<file path="src/rtl/ready_valid_rr_arbiter.sv">
// N:1 ready/valid arbiter: round-robin grant locked for a whole packet,
// feeding a single registered half-buffer output stage.
module ready_valid_rr_arbiter #(
  parameter  int DATA_WIDTH = 8,
  parameter  int NUM_REQ    = 4,
  localparam int ID_WIDTH   = (NUM_REQ > 1) ? $clog2(NUM_REQ) : 1
) (
  input  logic                          clk,
  input  logic                          reset_n,
  input  logic [NUM_REQ-1:0]            in_valid,
  input  logic [NUM_REQ*DATA_WIDTH-1:0] in_data,
  input  logic [NUM_REQ-1:0]            in_last,
  output logic [NUM_REQ-1:0]            in_ready,
  output logic                          out_valid,
  output logic [DATA_WIDTH-1:0]         out_data,
  output logic                          out_last,
  output logic [ID_WIDTH-1:0]           out_id,
  input  logic                          out_ready
);

  typedef enum logic [0:0] {ARB = 1'b0, LOCK = 1'b1} state_t;

  state_t                r_state;
  state_t                w_state_nxt;
  logic [ID_WIDTH-1:0]   r_ptr;
  logic [ID_WIDTH-1:0]   w_ptr_nxt;
  logic [ID_WIDTH-1:0]   r_owner;
  logic [ID_WIDTH-1:0]   w_owner_nxt;
  logic [ID_WIDTH-1:0]   w_sel;
  logic [ID_WIDTH-1:0]   w_sel_inc;
  logic                  w_grant_en;
  logic                  w_stage_free;
  logic                  w_accept;
  logic                  w_sel_last;
  logic [DATA_WIDTH-1:0] w_sel_data;
  logic                  r_out_valid;
  logic [DATA_WIDTH-1:0] r_out_data;
  logic                  r_out_last;
  logic [ID_WIDTH-1:0]   r_out_id;

  // Requester index base+off, wrapped modulo NUM_REQ (off < NUM_REQ).
  function automatic logic [ID_WIDTH-1:0] wrap_add(input logic [ID_WIDTH-1:0] base, input int off);
    int sum;
    sum = int'(base) + off;
    if (sum >= NUM_REQ) begin
      sum = sum - NUM_REQ;
    end else begin
      sum = sum;
    end
    return ID_WIDTH'(sum);
  endfunction

  assign w_stage_free = ~r_out_valid | out_ready;

  // Pick the requester that may talk this cycle: the lock owner, or the first valid from ptr.
  always_comb begin
    w_grant_en = 1'b0;
    w_sel      = r_owner;
    if (r_state == LOCK) begin
      w_grant_en = 1'b1;
      w_sel      = r_owner;
    end else begin
      for (int k = 0; k < NUM_REQ; k++) begin
        if (!w_grant_en && in_valid[wrap_add(r_ptr, k)]) begin
          w_grant_en = 1'b1;
          w_sel      = wrap_add(r_ptr, k);
        end else begin
          w_grant_en = w_grant_en;
        end
      end
    end
  end

  always_comb begin
    in_ready = {NUM_REQ{1'b0}};
    if (reset_n && w_grant_en && w_stage_free) begin
      in_ready[w_sel] = 1'b1;
    end else begin
      in_ready = {NUM_REQ{1'b0}};
    end
  end

  assign w_accept   = |(in_valid & in_ready);
  assign w_sel_data = in_data[int'(w_sel)*DATA_WIDTH +: DATA_WIDTH];
  assign w_sel_last = in_last[w_sel];
  assign w_sel_inc  = wrap_add(w_sel, 1);

  // Arbitration state only moves on an accepted beat; a last beat releases the lock.
  always_comb begin
    w_state_nxt = r_state;
    w_ptr_nxt   = r_ptr;
    w_owner_nxt = r_owner;
    if (w_accept) begin
      case (r_state)
        ARB: begin
          if (w_sel_last) begin
            w_ptr_nxt = w_sel_inc;
          end else begin
            w_state_nxt = LOCK;
            w_owner_nxt = w_sel;
          end
        end
        LOCK: begin
          if (w_sel_last) begin
            w_state_nxt = ARB;
            w_ptr_nxt   = w_sel_inc;
          end else begin
            w_state_nxt = LOCK;
          end
        end
        default: begin
          w_state_nxt = ARB;
        end
      endcase
    end else begin
      w_state_nxt = r_state;
    end
  end

  always_ff @(posedge clk or negedge reset_n) begin
    if (!reset_n) begin
      r_state <= ARB;
      r_ptr   <= {ID_WIDTH{1'b0}};
      r_owner <= {ID_WIDTH{1'b0}};
    end else begin
      r_state <= w_state_nxt;
      r_ptr   <= w_ptr_nxt;
      r_owner <= w_owner_nxt;
    end
  end

  // Output half buffer: payload is held untouched whenever no new beat is accepted.
  always_ff @(posedge clk or negedge reset_n) begin
    if (!reset_n) begin
      r_out_valid <= 1'b0;
      r_out_data  <= {DATA_WIDTH{1'b0}};
      r_out_last  <= 1'b0;
      r_out_id    <= {ID_WIDTH{1'b0}};
    end else if (w_accept) begin
      r_out_valid <= 1'b1;
      r_out_data  <= w_sel_data;
      r_out_last  <= w_sel_last;
      r_out_id    <= w_sel;
    end else if (out_ready) begin
      r_out_valid <= 1'b0;
    end
  end

  assign out_valid = r_out_valid;
  assign out_data  = r_out_data;
  assign out_last  = r_out_last;
  assign out_id    = r_out_id;

endmodule

</file>
<file path="config.mk">
export PLATFORM = ihp-sg13g2
export DESIGN_NAME = ready_valid_rr_arbiter
export DESIGN_NICKNAME = d
export VERILOG_FILES = /design/src/rtl/ready_valid_rr_arbiter.sv
export SDC_FILE = /design/constraint.sdc
export NUM_CORES = 1
export LEC_CHECK = 0
export BUFFER_PORTS_ARGS = -buffer_cell sg13g2_buf_4
export CORE_MARGIN = 24
export CORE_UTILIZATION = 50
export CTS_CLUSTER_DIAMETER = 120
export DETAILED_ROUTE_END_ITERATION = 7
export PLACE_DENSITY = 0.91
export SYNTH_ARGS = -nofsm -noshare
export SYNTH_HDL_FRONTEND = slang
export SYNTH_SLANG_ARGS = --single-unit
</file>
<file path="constraint.sdc">
create_clock -name clk -period 2.9 [get_ports clk]
set_clock_uncertainty 0.05 [all_clocks]
set_input_delay 0.58 -clock clk [delete_from_list [all_inputs] [get_ports clk]]
set_output_delay 0.58 -clock clk [all_outputs]
set_load 0.02 [all_outputs]
</file>
# [After elaboration in Yosys (flattened, before gate mapping)]
# Index checks and enable logic that the tools add are counted.
[op_classes] add_sub_neg=9 magnitude_cmp=11 shift=1 n_mux=39 n_bitwise=5 reduce_logical=13
[ops] op="indexed part select 32 x 6 -> 8 bit" count=1
[ops] op="two-way mux 2 bit" count=15
[ops] op="two-way mux 1 bit" count=17
[ops] op="< comparator 2 x 3 -> 1 bit, second input constant" count=5
[ops] op="greater-or-equal comparator 3 bit, second input constant" count=4
[ops] op="binary-select mux 1 bit (select 2 bit)" count=5
[ops] op="subtractor 2 x 1 -> 2 bit, second input constant" count=5
[ops] op="adder 2 x 1 -> 3 bit, second input constant" count=2
[ops] op="adder 2 x 2 -> 3 bit, second input constant" count=2
[ops] op="logical AND 1 bit" count=6
[ops] op="AND 4 bit" count=1
[ops] op="two-way mux 4 bit" count=1
[ops] op="OR reduction 4 bit" count=1
[ops] op="greater-or-equal comparator 2 x 3 -> 1 bit, second input constant" count=1
[ops] op="logical NOT 1 bit" count=3
[ops] op="inverter 1 bit" count=3
[ops] op="AND reduction 3 bit" count=1
[ops] op="demux 1 bit (select 2 bit)" count=1
[ops] op="greater-or-equal comparator 2 x 1 -> 1 bit, second input constant" count=1
[ops] op="AND reduction 2 bit" count=1
[ops] op="nonzero test 2 bit" count=1
[ops] op="bitwise OR 1 bit" count=1
[totals] regBits=17 in_bits=43

# [Depth between registers and ports, before layout]
# Gate-level depths: netlist (run 1).
[logic_depth] word_depth=27 mapped_depth=8

# [Least setup slack after synthesis (run 1)]
# OpenSTA, ideal clock, no wires.
[synth_timing] path_type="input-to-output" startpoint="in in_valid[0]" endpoint="out in_ready[1]" arrival_ps=1341 t_required_ps=2270 path_slack_ps=929 stages=5 cell_sequence="mux2_1 a221oi_1 a22oi_1 buf_8 nor3_1"
[synth_between] elab_chain_cells=21 elab_cells_between_ends=35
[synth_lines] element="from (decl)" line_no="10" rtl="input logic [NUM_REQ-1:0] in_valid,"
[synth_lines] element="binary-select mux 1 bit (select 2 bit)" line_no="64" rtl="if (!w_grant_en && in_valid[wrap_add(r_ptr, k)]) begin"
[synth_lines] element="two-way mux 1 bit (not written as such)" line_no="64"
[synth_lines] element="two-way mux 1 bit" line_no="64"
[synth_lines] element="two-way mux 1 bit" line_no="59" rtl="if (r_state == LOCK) begin"
[synth_lines] element="logical NOT 1 bit" line_no="64"
[synth_lines] element="logical AND 1 bit" line_no="64"
[synth_lines] element="two-way mux 1 bit" line_no="64"
[synth_lines] element="two-way mux 1 bit" line_no="59"
[synth_lines] element="[... 5 more ...]"
[synth_lines] element="logical AND 1 bit" line_no="64"
[synth_lines] element="two-way mux 2 bit" line_no="64"
[synth_lines] element="two-way mux 2 bit" line_no="59"
[synth_lines] element="< comparator 2 x 3 -> 1 bit (not written as such) / greater-or-equal comparator 2 x 1 -> 1 bit (equally long branches)" line_no="77" rtl="in_ready[w_sel] = 1'b1;"
[synth_lines] element="logical AND 1 bit (not written as such)" line_no="77"
[synth_lines] element="two-way mux 1 bit (not written as such)" line_no="77"
[synth_lines] element="demux 1 bit (select 2 bit)" line_no="77"
[synth_lines] element="two-way mux 4 bit *" line_no="76" rtl="if (reset_n && w_grant_en && w_stage_free) begin"
[synth_lines] element="to (decl)" line_no="13" rtl="output logic [NUM_REQ-1:0] in_ready,"
# Every way passes the cells marked *; elsewhere a longest branch is shown, timed or not. The select of a mux whose other input is x is not followed.

# [Worst setup path after layout (run 1)]
[layout_timing] startpoint="in in_valid[2]" endpoint="out in_ready[3]"
# Same word-level chain as after synthesis.

==> run_results.csv, run 1 <==
group,metric,value,unit
critical_path,critPathMaxFanout,8,
clock_tree,h-tree-depth,2,
synth,syn-cell-area,2190,um2
sta,relSlewSlack,83.9,%
clock_tree,insertion_delay,0.19,ns
power_and_ir_drop,seqPwrFrac,37.9,%
sta,fin_ws,0.695,ns
synth,yosys-top-cells-count,"dfrbpq_1, mux2_1, mux4_1, a21o_1, inv_1",
synth,ys.flop_type,"dfrbpq_1",
sta,post-route-period-util,76.1,%
floorplanning,die-area,13000,um2
sta,finalHoldViolations,0,
sta,final_max_slew_viol_count,0,
sta,rsz0062_at_grt,"no",
synth,synth_top_area_share,38.0,%
run,drv_cap,0,
clock_tree,cts_buffer_depth,2,
critical_path,slowest_delay,0.31,ns
critical_path,cpMaxStageDelayCell,"a22oi_1",
route,first_pass_iters,4,
power_and_ir_drop,pwr-share-comb,55.7,%
floorplanning,rows,16,
floorplanning,dieWidth,114,um
critical_path,crit_family,"compound AO/OA/AOI/OAI gates",
critical_path,required,2.27,ns
synth,ys_seq_area_share,38.0,%
grt,grt_max_degree,9,
final_layout,diodes,0,
grt,grt_first_pass_wirelength,8.41,mm
floorplanning,initial_utilization,55.1,%
critical_path,worst-path-buf-inv,2,
route,first_iter_violations,77,
critical_path,critPathLaunchType,"primary input",
power_and_ir_drop,netSwitchingFraction,31.5,%
route,drc,0,
route,via_per_inst,6.08,
clock_tree,cts_buffers,5,
critical_path,crit_chain,"buf_4 -> mux2_1 -> a221oi_1 -> a22oi_1 -> nor3_1 -> buf_4",
placement,dpl_cell_area,2950,um2
clock_tree,cts.sinks,17,
clock_tree,clockRootBuffer,"buf_2",
power_and_ir_drop,leakage,89.5,nW
power_and_ir_drop,clkPwrFrac,6.4,%
critical_path,path_common_cell,"buf_4",
final_layout,area_growth,37.6,%
placement,hpwlAfterDp,4.84,mm
grt,grt_pass1_vias,1130,
power_and_ir_drop,p_int,0.000973,W
synth,syn_avg_cell_area,20.1,um2
outcome,status,"finished, final reports clean",
synth,yosys.area.top_type,"dfrbpq_1",
power_and_ir_drop,irDropWorstVdd,3.39,mV
power_and_ir_drop,p_switching,0.000448,W
synth,synth_area_leaders,"dfrbpq_1, mux4_1, mux2_1",
clock_tree,cts.clk_slew.worst_paths,0.05,ns
floorplanning,die_h,114,um
route,finalWirelength,5.63,mm
sta,worst_pin_slew,0.403,ns
placement,routabilityCongestion,0.588,
placement,post-place-ws,0.640,ns
power_and_ir_drop,powerDensity,471,nW/um2
sta,fanout_violations,0,
placement,port_buffers,58,
synth,synthesis.nets,152,
floorplanning,io_pins,59,
final_layout,nets,219,
sta,fin_tns_setup,0,ns
synth,yosysWarnings,1,
route,wl_per_cell,31.8,um
route,antenna_left,0,
final_layout,fin_cells,177,
critical_path,worst_ep_arrival_time,1.58,ns
grt,grt_antenna_before_repair,0,
floorplanning,coreArea,3980,um2
clock_tree,cts_setup_buffers,0,
route,vias,1077,
sta,post-route-min-period,2.21,ns
final_layout,drive_above_1_share,37.9,%
synth,netlist_instances,109,
final_layout,finish.instance_area,3010,um2
grt,grt_remaining_overflow,0,
clock_tree,cts_resized,0,
synth,ys_seq_elements,17,
clock_tree,hold_buffers,0,
synth,synthMostInstantiatedCell,"dfrbpq_1",
placement,placedCellCount,169,
synth,ys_types,28,
critical_path,crit_type,"in2out",
sta,hold_ws,0.278,ns
floorplanning,tap_cells,0,
clock_tree,tritoncts,"done",
grt,grtUsageTotal,6.20,%
sta,setup_viol,0,
sta,clock.fmax,453,MHz
min_path,hp-class,"reg2reg",
critical_path,end_kind,"output pin",
-- through the flow --
| step | utilization [%] | total power, W |
|---|---|---|
| 2_1_floorplan | - | 0.00115 |
| 3_3_place_gp | 74.2 | 0.00131 |
| 3_5_place_dp | 74.2 | 0.00134 |
| 4_1_cts | 75.8 | 0.00143 |
| 5_1_grt | 75.8 | 0.00150 |
| 6_report | 75.8 | 0.00142 |
-- kinds of logic after synthesis --
| logic type | Yosys count | share of synthesized area [%] |
|---|---|---|
| compound gates | 19 | 9.77 |
| xor+xnor | 1 | 0.663 |
| buf+inv | 12 | 7.79 |
| simple gates | 35 | 14.8 |
| mux | 25 | 28.9 |
| flops | 17 | 38.0 |
-- registers in the layout (all words and copies together) (netlist names) --
register and count:
out_valid 1, r_state 1, r_ptr 2, out_id 2, out_data 8, out_last 1, r_owner 2
-- layout by cell type, fill, tap and decap left out, types with 5 or more instances in the layout --
cell type,count
inv_1,9
buf_4,58
a21oi_1,5
mux4_1,9
buf_2,5
buf_1,8
mux2_1,16
dfrbpq_1,17
a21o_1,6
nor3_1,5
nand2b_1,5
nand2_1,5
-- layer usage --
layer / vias up / GRT usage [%] / wire length [um]
Metal3: 38 / 8.51 / 2180
Metal2: 481 / 17.4 / 3240
Metal1: 558 / - / -
Metal4: 0 / 0 / 212
Metal5: - / 0 / 0
-- power by group through the flow --
| stage | Clock (W) | Combinational (W) | Sequential [W] |
|---|---|---|---|
| detailed placement | 0 | 0.000792 | 0.000544 |
| global placement | 0 | 0.000768 | 0.000541 |
| global route | 0.000101 | 0.000850 | 0.000551 |
| floorplan | 0 | 0.000576 | 0.000571 |
| finish | 0.0000902 | 0.000792 | 0.000539 |
| CTS | 0.0000915 | 0.000794 | 0.000540 |
-- worst paths after layout --
check                                 start  depth (start not counted)     endpoint  slack [ns]
worst max-delay path            in_valid[2]                          6  in_ready[3]        0.69
worst min-delay path            out_data[6]                          1  out_data[6]        0.28
worst max register to register     r_ptr[1]                          8  out_data[3]        0.86
worst min register to register  out_data[6]                          1  out_data[6]        0.28
max in group asynchronous           reset_n                          2   r_owner[0]        1.95
min in group asynchronous           reset_n                          1  out_data[6]        0.55
-- layout make-up --
class / count / area, um2
clock buffers: 5 / 45.4
clock inverters: 3 / 16.3
fillers: 161 / 963
inverters: 6 / 32.7
multi-input cells: 80 / 1190
flip-flops and latches: 17 / 833
repair buffers: 66 / 900
No activity file was read; power rests on OpenSTA's default activity.
==> run 2: changes to the inputs <==
Settings changed: CORE_UTILIZATION 50 to 44, PLACE_DENSITY 0.91 to 0.86.
Clock period 2.9 ns to 1.95 ns, I/O delays scaled along.
==> run 2 against run 1 <==
First-iteration DRC count shrank 2.6%. Non-clock buffer count grew 1. Via count shrank 2.0%. Combinational power grew 49%. Critical path type is now reg2out. Sequential power grew 51%. Critical path depth is the same. Sequential share of layout area shrank 0.43 points. Critical endpoint is now in_ready[1].
==> run_results.csv, run 2 (synthesis gave the netlist of run 1 again) <==
group,metric,value,unit
route,first_pass_iters,4,
run,drv_cap,0,
placement,routabilityCongestion,0.572,
final_layout,largest_reg_flops,8,
clock_tree,h-tree-depth,2,
route,finalWirelength,5.58,mm
outcome,status,"finished, final reports clean",
floorplanning,initial_utilization,45.9,%
critical_path,cpMaxStageDelayCell,"dfrbpq_2",
grt,grt_pass1_vias,1137,
final_layout,finish.instance_area,3070,um2
power_and_ir_drop,irDropWorstVdd,4.37,mV
floorplanning,io_pins,59,
floorplanning,die_h,119,um
clock_tree,tritoncts,"done",
route,first_iter_violations,75,
critical_path,critPathLaunchType,"register",
route,antenna_left,0,
floorplanning,coreArea,4770,um2
critical_path,required,1.51,ns
final_layout,nets,220,
final_layout,diodes,0,
placement,hpwlAfterDp,4.82,mm
clock_tree,cts.sinks,17,
final_layout,final_common_cell,"buf_4",
sta,clock.fmax,554,MHz
sta,worst_pin_slew,0.374,ns
critical_path,critPathMaxFanout,7,
final_layout,area_growth,40.1,%
power_and_ir_drop,powerDensity,710,nW/um2
sta,final_max_slew_viol_count,0,
critical_path,crit_type,"reg2out",
floorplanning,tap_cells,0,
sta,relSlewSlack,85.1,%
sta,setup_viol,0,
grt,grt_remaining_overflow,0,
critical_path,worst-path-buf-inv,2,
sta,fin_tns_setup,0,ns
floorplanning,dieWidth,119,um
clock_tree,clockRootBuffer,"buf_4",
critical_path,crit_family,"compound AO/OA/AOI/OAI gates",
power_and_ir_drop,leakage,136,nW
grt,grt_first_pass_wirelength,8.39,mm
clock_tree,hold_buffers,0,
grt,grt_antenna_before_repair,0,
placement,dpl_cell_area,2980,um2
placement,port_buffers,58,
clock_tree,cts_buffers,5,
sta,post-route-period-util,92.6,%
critical_path,crit_chain,"mux2_1 -> a221oi_1 -> a22oi_1 -> buf_1 -> nor3_1 -> buf_4",
floorplanning,rows,18,
floorplanning,die-area,14100,um2
sta,rsz0062_at_grt,"no",
route,vias,1055,
critical_path,end_kind,"output pin",
final_layout,drive_above_1_share,39.3,%
clock_tree,cts.clk_slew.worst_paths,0.04,ns
grt,grtUsageTotal,5.67,%
sta,fanout_violations,0,
sta,finalHoldViolations,0,
clock_tree,cts_buffer_depth,2,
route,wl_metal4,118,um
route,wl_metal2,3.04,mm
final_layout,layout_common_cells,"buf_4, mux2_1, dfrbpq_1",
route,drc,0,
route,wl_per_cell,31.3,um
critical_path,slowest_delay,0.23,ns
critical_path,worst_ep_arrival_time,1.36,ns
min_path,hp-class,"reg2reg",
sta,post-route-min-period,1.80,ns
grt,grt_max_degree,9,
route,metal3WireLength,2.42,mm
route,via_per_inst,5.93,
clock_tree,insertion_delay,0.19,ns
[run 2: cell type report]
| type | count | area, um2 |
|---|---|---|
| clock inverter | 3 | 16.3 |
| clock buffer | 5 | 72.6 |
| timing repair buffer | 67 | 925 |
| inverter | 6 | 32.7 |
| multi-input combinational | 80 | 1190 |
| fill | 224 | 1700 |
| sequential | 17 | 835 |
[run 2: worst paths after layout]
path | from | slack, ns | to | depth (start not counted)
worst min register to register | out_data[3] | 0.27 | out_data[3] | 1
worst max register to register | r_ptr[1] | 0.29 | out_data[1] | 8
worst max-delay path | r_ptr[1] | 0.15 | in_ready[1] | 6
max in group asynchronous | reset_n | 1.22 | out_id[1] | 2
min in group asynchronous | reset_n | 0.33 | out_valid | 1
worst min-delay path | out_data[3] | 0.27 | out_data[3] | 1
[run 2: what timing repair did]
action | CTS | global route
resized for setup | 0 | 1
setup endpoints to repair | 0 | 4
setup buffers | 0 | 0
[run 2: routing by layer]
layer	track usage [%]	vias up	part of all wire (%)
Metal5	0	-	0
Metal3	8.55	28	43
Metal2	14.9	464	54
Metal1	-	563	-
Metal4	0	0	2.1
[run 2: report_power, final]
part	internal, W	switching (W)
sequential	0.000724	0.0000908
combinational	0.000692	0.000488
clock	0.0000987	0.0000847
[run 2: per-stage QoR]
stage | power, W | setup slack (ns) | hold slack [ns] | util (%) | std cells
2_1_floorplan | 0.00171 | 0.359 | 0.259 | - | 109
3_3_place_gp | 0.00197 | 0.171 | 0.244 | 62.4 | 170
3_5_place_dp | 0.00200 | 0.126 | 0.265 | 62.4 | 170
4_1_cts | 0.00219 | 0.0884 | 0.276 | 64.3 | 178
5_1_grt | 0.00231 | 0.0140 | 0.284 | 64.3 | 178
6_report | 0.00218 | 0.145 | 0.271 | 64.3 | 178
==> run 3: changes to the inputs <==
Settings changed: CORE_MARGIN 24 to default.
==> run 3 against run 2 <==
Cell area down 0.12%. Maximum frequency rose by 0.26%. Setup slack improved by 0.0046 ns. Critical path type unchanged. Critical endpoint unchanged. Highest routed layer unchanged.
==> run_results.csv, run 3 (synthesis gave the netlist of run 1 again) <==
group,metric,value,unit
min_path,hp-class,"reg2reg",
clock_tree,tritoncts,"done",
grt,grtUsageTotal,6.65,%
clock_tree,insertion_delay,0.19,ns
floorplanning,initial_utilization,45.9,%
critical_path,crit_family,"buffers and inverters",
floorplanning,rows,18,
clock_tree,clockRootBuffer,"buf_4",
critical_path,required,1.51,ns
critical_path,crit_start,"r_ptr[1]",
route,first_pass_iters,4,
sta,hold_ws,0.270,ns
route,wl_per_cell,28.5,um
critical_path,r2r-start,"r_ptr[1]",
outcome,status,"finished, final reports clean",
critical_path,critical_path.endpoint,"in_ready[1]",
critical_path,rr_worst_depth,7,
final_layout,num-fill-cells,219,
clock_tree,cts_setup_buffers,0,
sta,worst_pin_slew,0.367,ns
power_and_ir_drop,netSwitchingFraction,30.3,%
grt,grt_antenna_before_repair,0,
clock_tree,cts.clk_slew.worst_paths,0.04,ns
critical_path,critPathMaxFanout,7,
sta,setup_viol,0,
placement,routabilityCongestion,0.573,
power_and_ir_drop,clkPwrFrac,8.4,%
run,drv_cap,0,
power_and_ir_drop,seqPwrFrac,37.5,%
floorplanning,die-area,11100,um2
floorplanning,die_h,106,um
power_and_ir_drop,p_switching,0.000655,W
grt,grt_first_pass_wirelength,7.90,mm
floorplanning,coreArea,4770,um2
critical_path,crit_chain,"buf_1 -> nand3b_1 -> nand2_2 -> nor2_1 -> nor2_1 -> buf_1 -> nor3_1 -> buf_4",
clock_tree,h-tree-depth,2,
sta,final_max_slew_viol_count,0,
clock_tree,cts_buffer_depth,2,
final_layout,largest_reg_flops,8,
critical_path,regToRegSetupSlack,0.28,ns
sta,fanout_violations,0,
floorplanning,io_pins,59,
route,finalWirelength,5.07,mm
critical_path,worst_ep_arrival_time,1.36,ns
final_layout,final_common_cell,"buf_4",
floorplanning,dieWidth,106,um
critical_path,worst-path-buf-inv,3,
clock_tree,cts.sinks,17,
power_and_ir_drop,irDropWorstVdd,5.17,mV
critical_path,crit_type,"reg2out",
final_layout,area_growth,39.9,%
grt,grt_remaining_overflow,0,
route,metal3WireLength,2.18,mm
route,vias,1044,
power_and_ir_drop,powerDensity,706,nW/um2
sta,clock.fmax,555,MHz
critical_path,slowest_delay,0.25,ns
critical_path,r2r_end,"r_owner[1]",
final_layout,diodes,0,
sta,post-route-period-util,92.3,%
route,antenna_left,0,
sta,rsz0062_at_grt,"no",
critical_path,end_kind,"output pin",
sta,post-route-min-period,1.80,ns
critical_path,cpMaxStageDelayCell,"dfrbpq_1",
critical_path,cp.depth,8,
clock_tree,cts_buffers,5,
route,wl_metal4,77,um
route,via_per_inst,5.87,
sta,fin_tns_setup,0,ns
route,first_iter_violations,90,
placement,hpwlAfterDp,4.33,mm
route,wl_metal2,2.82,mm
grt,grt_max_degree,9,
grt,grt_pass1_vias,1118,
route,drc,0,
sta,relSlewSlack,85.4,%
power_and_ir_drop,pwr-share-comb,54.1,%
power_and_ir_drop,p_int,0.00151,W
power_and_ir_drop,leakage,138,nW
final_layout,nets,220,
critical_path,critPathLaunchType,"register",
final_layout,layout_common_cells,"buf_4, dfrbpq_1, mux2_1",
final_layout,drive_above_1_share,38.2,%
floorplanning,tap_cells,0,
sta,finalHoldViolations,0,
placement,port_buffers,58,
## run 3: worst min path at each step
stage	start	endpoint	slack (ns)	depth (start not counted)
5_1_grt	out_data[3]	out_data[3]	0.28	1
2_1_floorplan	r_owner[0]	r_owner[0]	0.26	1
3_5_place_dp	out_data[1]	out_data[1]	0.26	1
6_report	out_data[2]	out_data[2]	0.27	1
4_1_cts	out_data[2]	out_data[2]	0.28	1
3_3_place_gp	out_valid	out_valid	0.25	2
## run 3: per-layer routing
| layer | vias to the layer above | global-route usage (%) | part of all wire (%) |
|---|---|---|---|
| Metal5 | - | 0 | 0 |
| Metal4 | 0 | 0 | 1.5 |
| Metal3 | 14 | 9.57 | 43 |
| Metal2 | 463 | 18.1 | 56 |
| Metal1 | 567 | - | - |
## run 3: stage by stage
stage | power [W] | setup WS (ns) | instances | cell area, um2 | util, %
final | 0.00216 | 0.150 | 178 | 3060 | 64.3
after CTS | 0.00217 | 0.133 | 178 | 3060 | 64.3
after detailed placement | 0.00199 | 0.148 | 170 | 2980 | 62.4
after floorplan | 0.00171 | 0.359 | 109 | 2190 | -
after global placement | 0.00196 | 0.168 | 170 | 2980 | 62.4
after global routing | 0.00228 | 0.00322 | 178 | 3060 | 64.3
## run 3: final cells by class
| cell class | instances | area [um2] | area share, % |
|---|---|---|---|
| Clock buffer | 5 | 72.6 | 2.37 |
| Clock inverter | 3 | 16.3 | 0.533 |
| Inverter | 6 | 32.7 | 1.07 |
| Multi-Input combinational cell | 80 | 1190 | 38.7 |
| Sequential cell | 17 | 833 | 27.2 |
| Timing Repair Buffer | 67 | 924 | 30.1 |
## run 3: power groups by stage
stage / registers, W / logic, W / clock network [W]
CTS: 0.000814 / 0.00117 / 0.000187
global placement: 0.000812 / 0.00115 / 0
global route: 0.000834 / 0.00125 / 0.000199
detailed placement: 0.000814 / 0.00118 / 0
floorplan: 0.000849 / 0.000857 / 0
finish: 0.000811 / 0.00117 / 0.000182
## run 3: repair_timing
| item | CTS | global route |
|---|---|---|
| hold buffers | 0 | 0 |
| endpoints found under the setup margin | 0 | 1 |
| gates resized for setup | 0 | 0 |
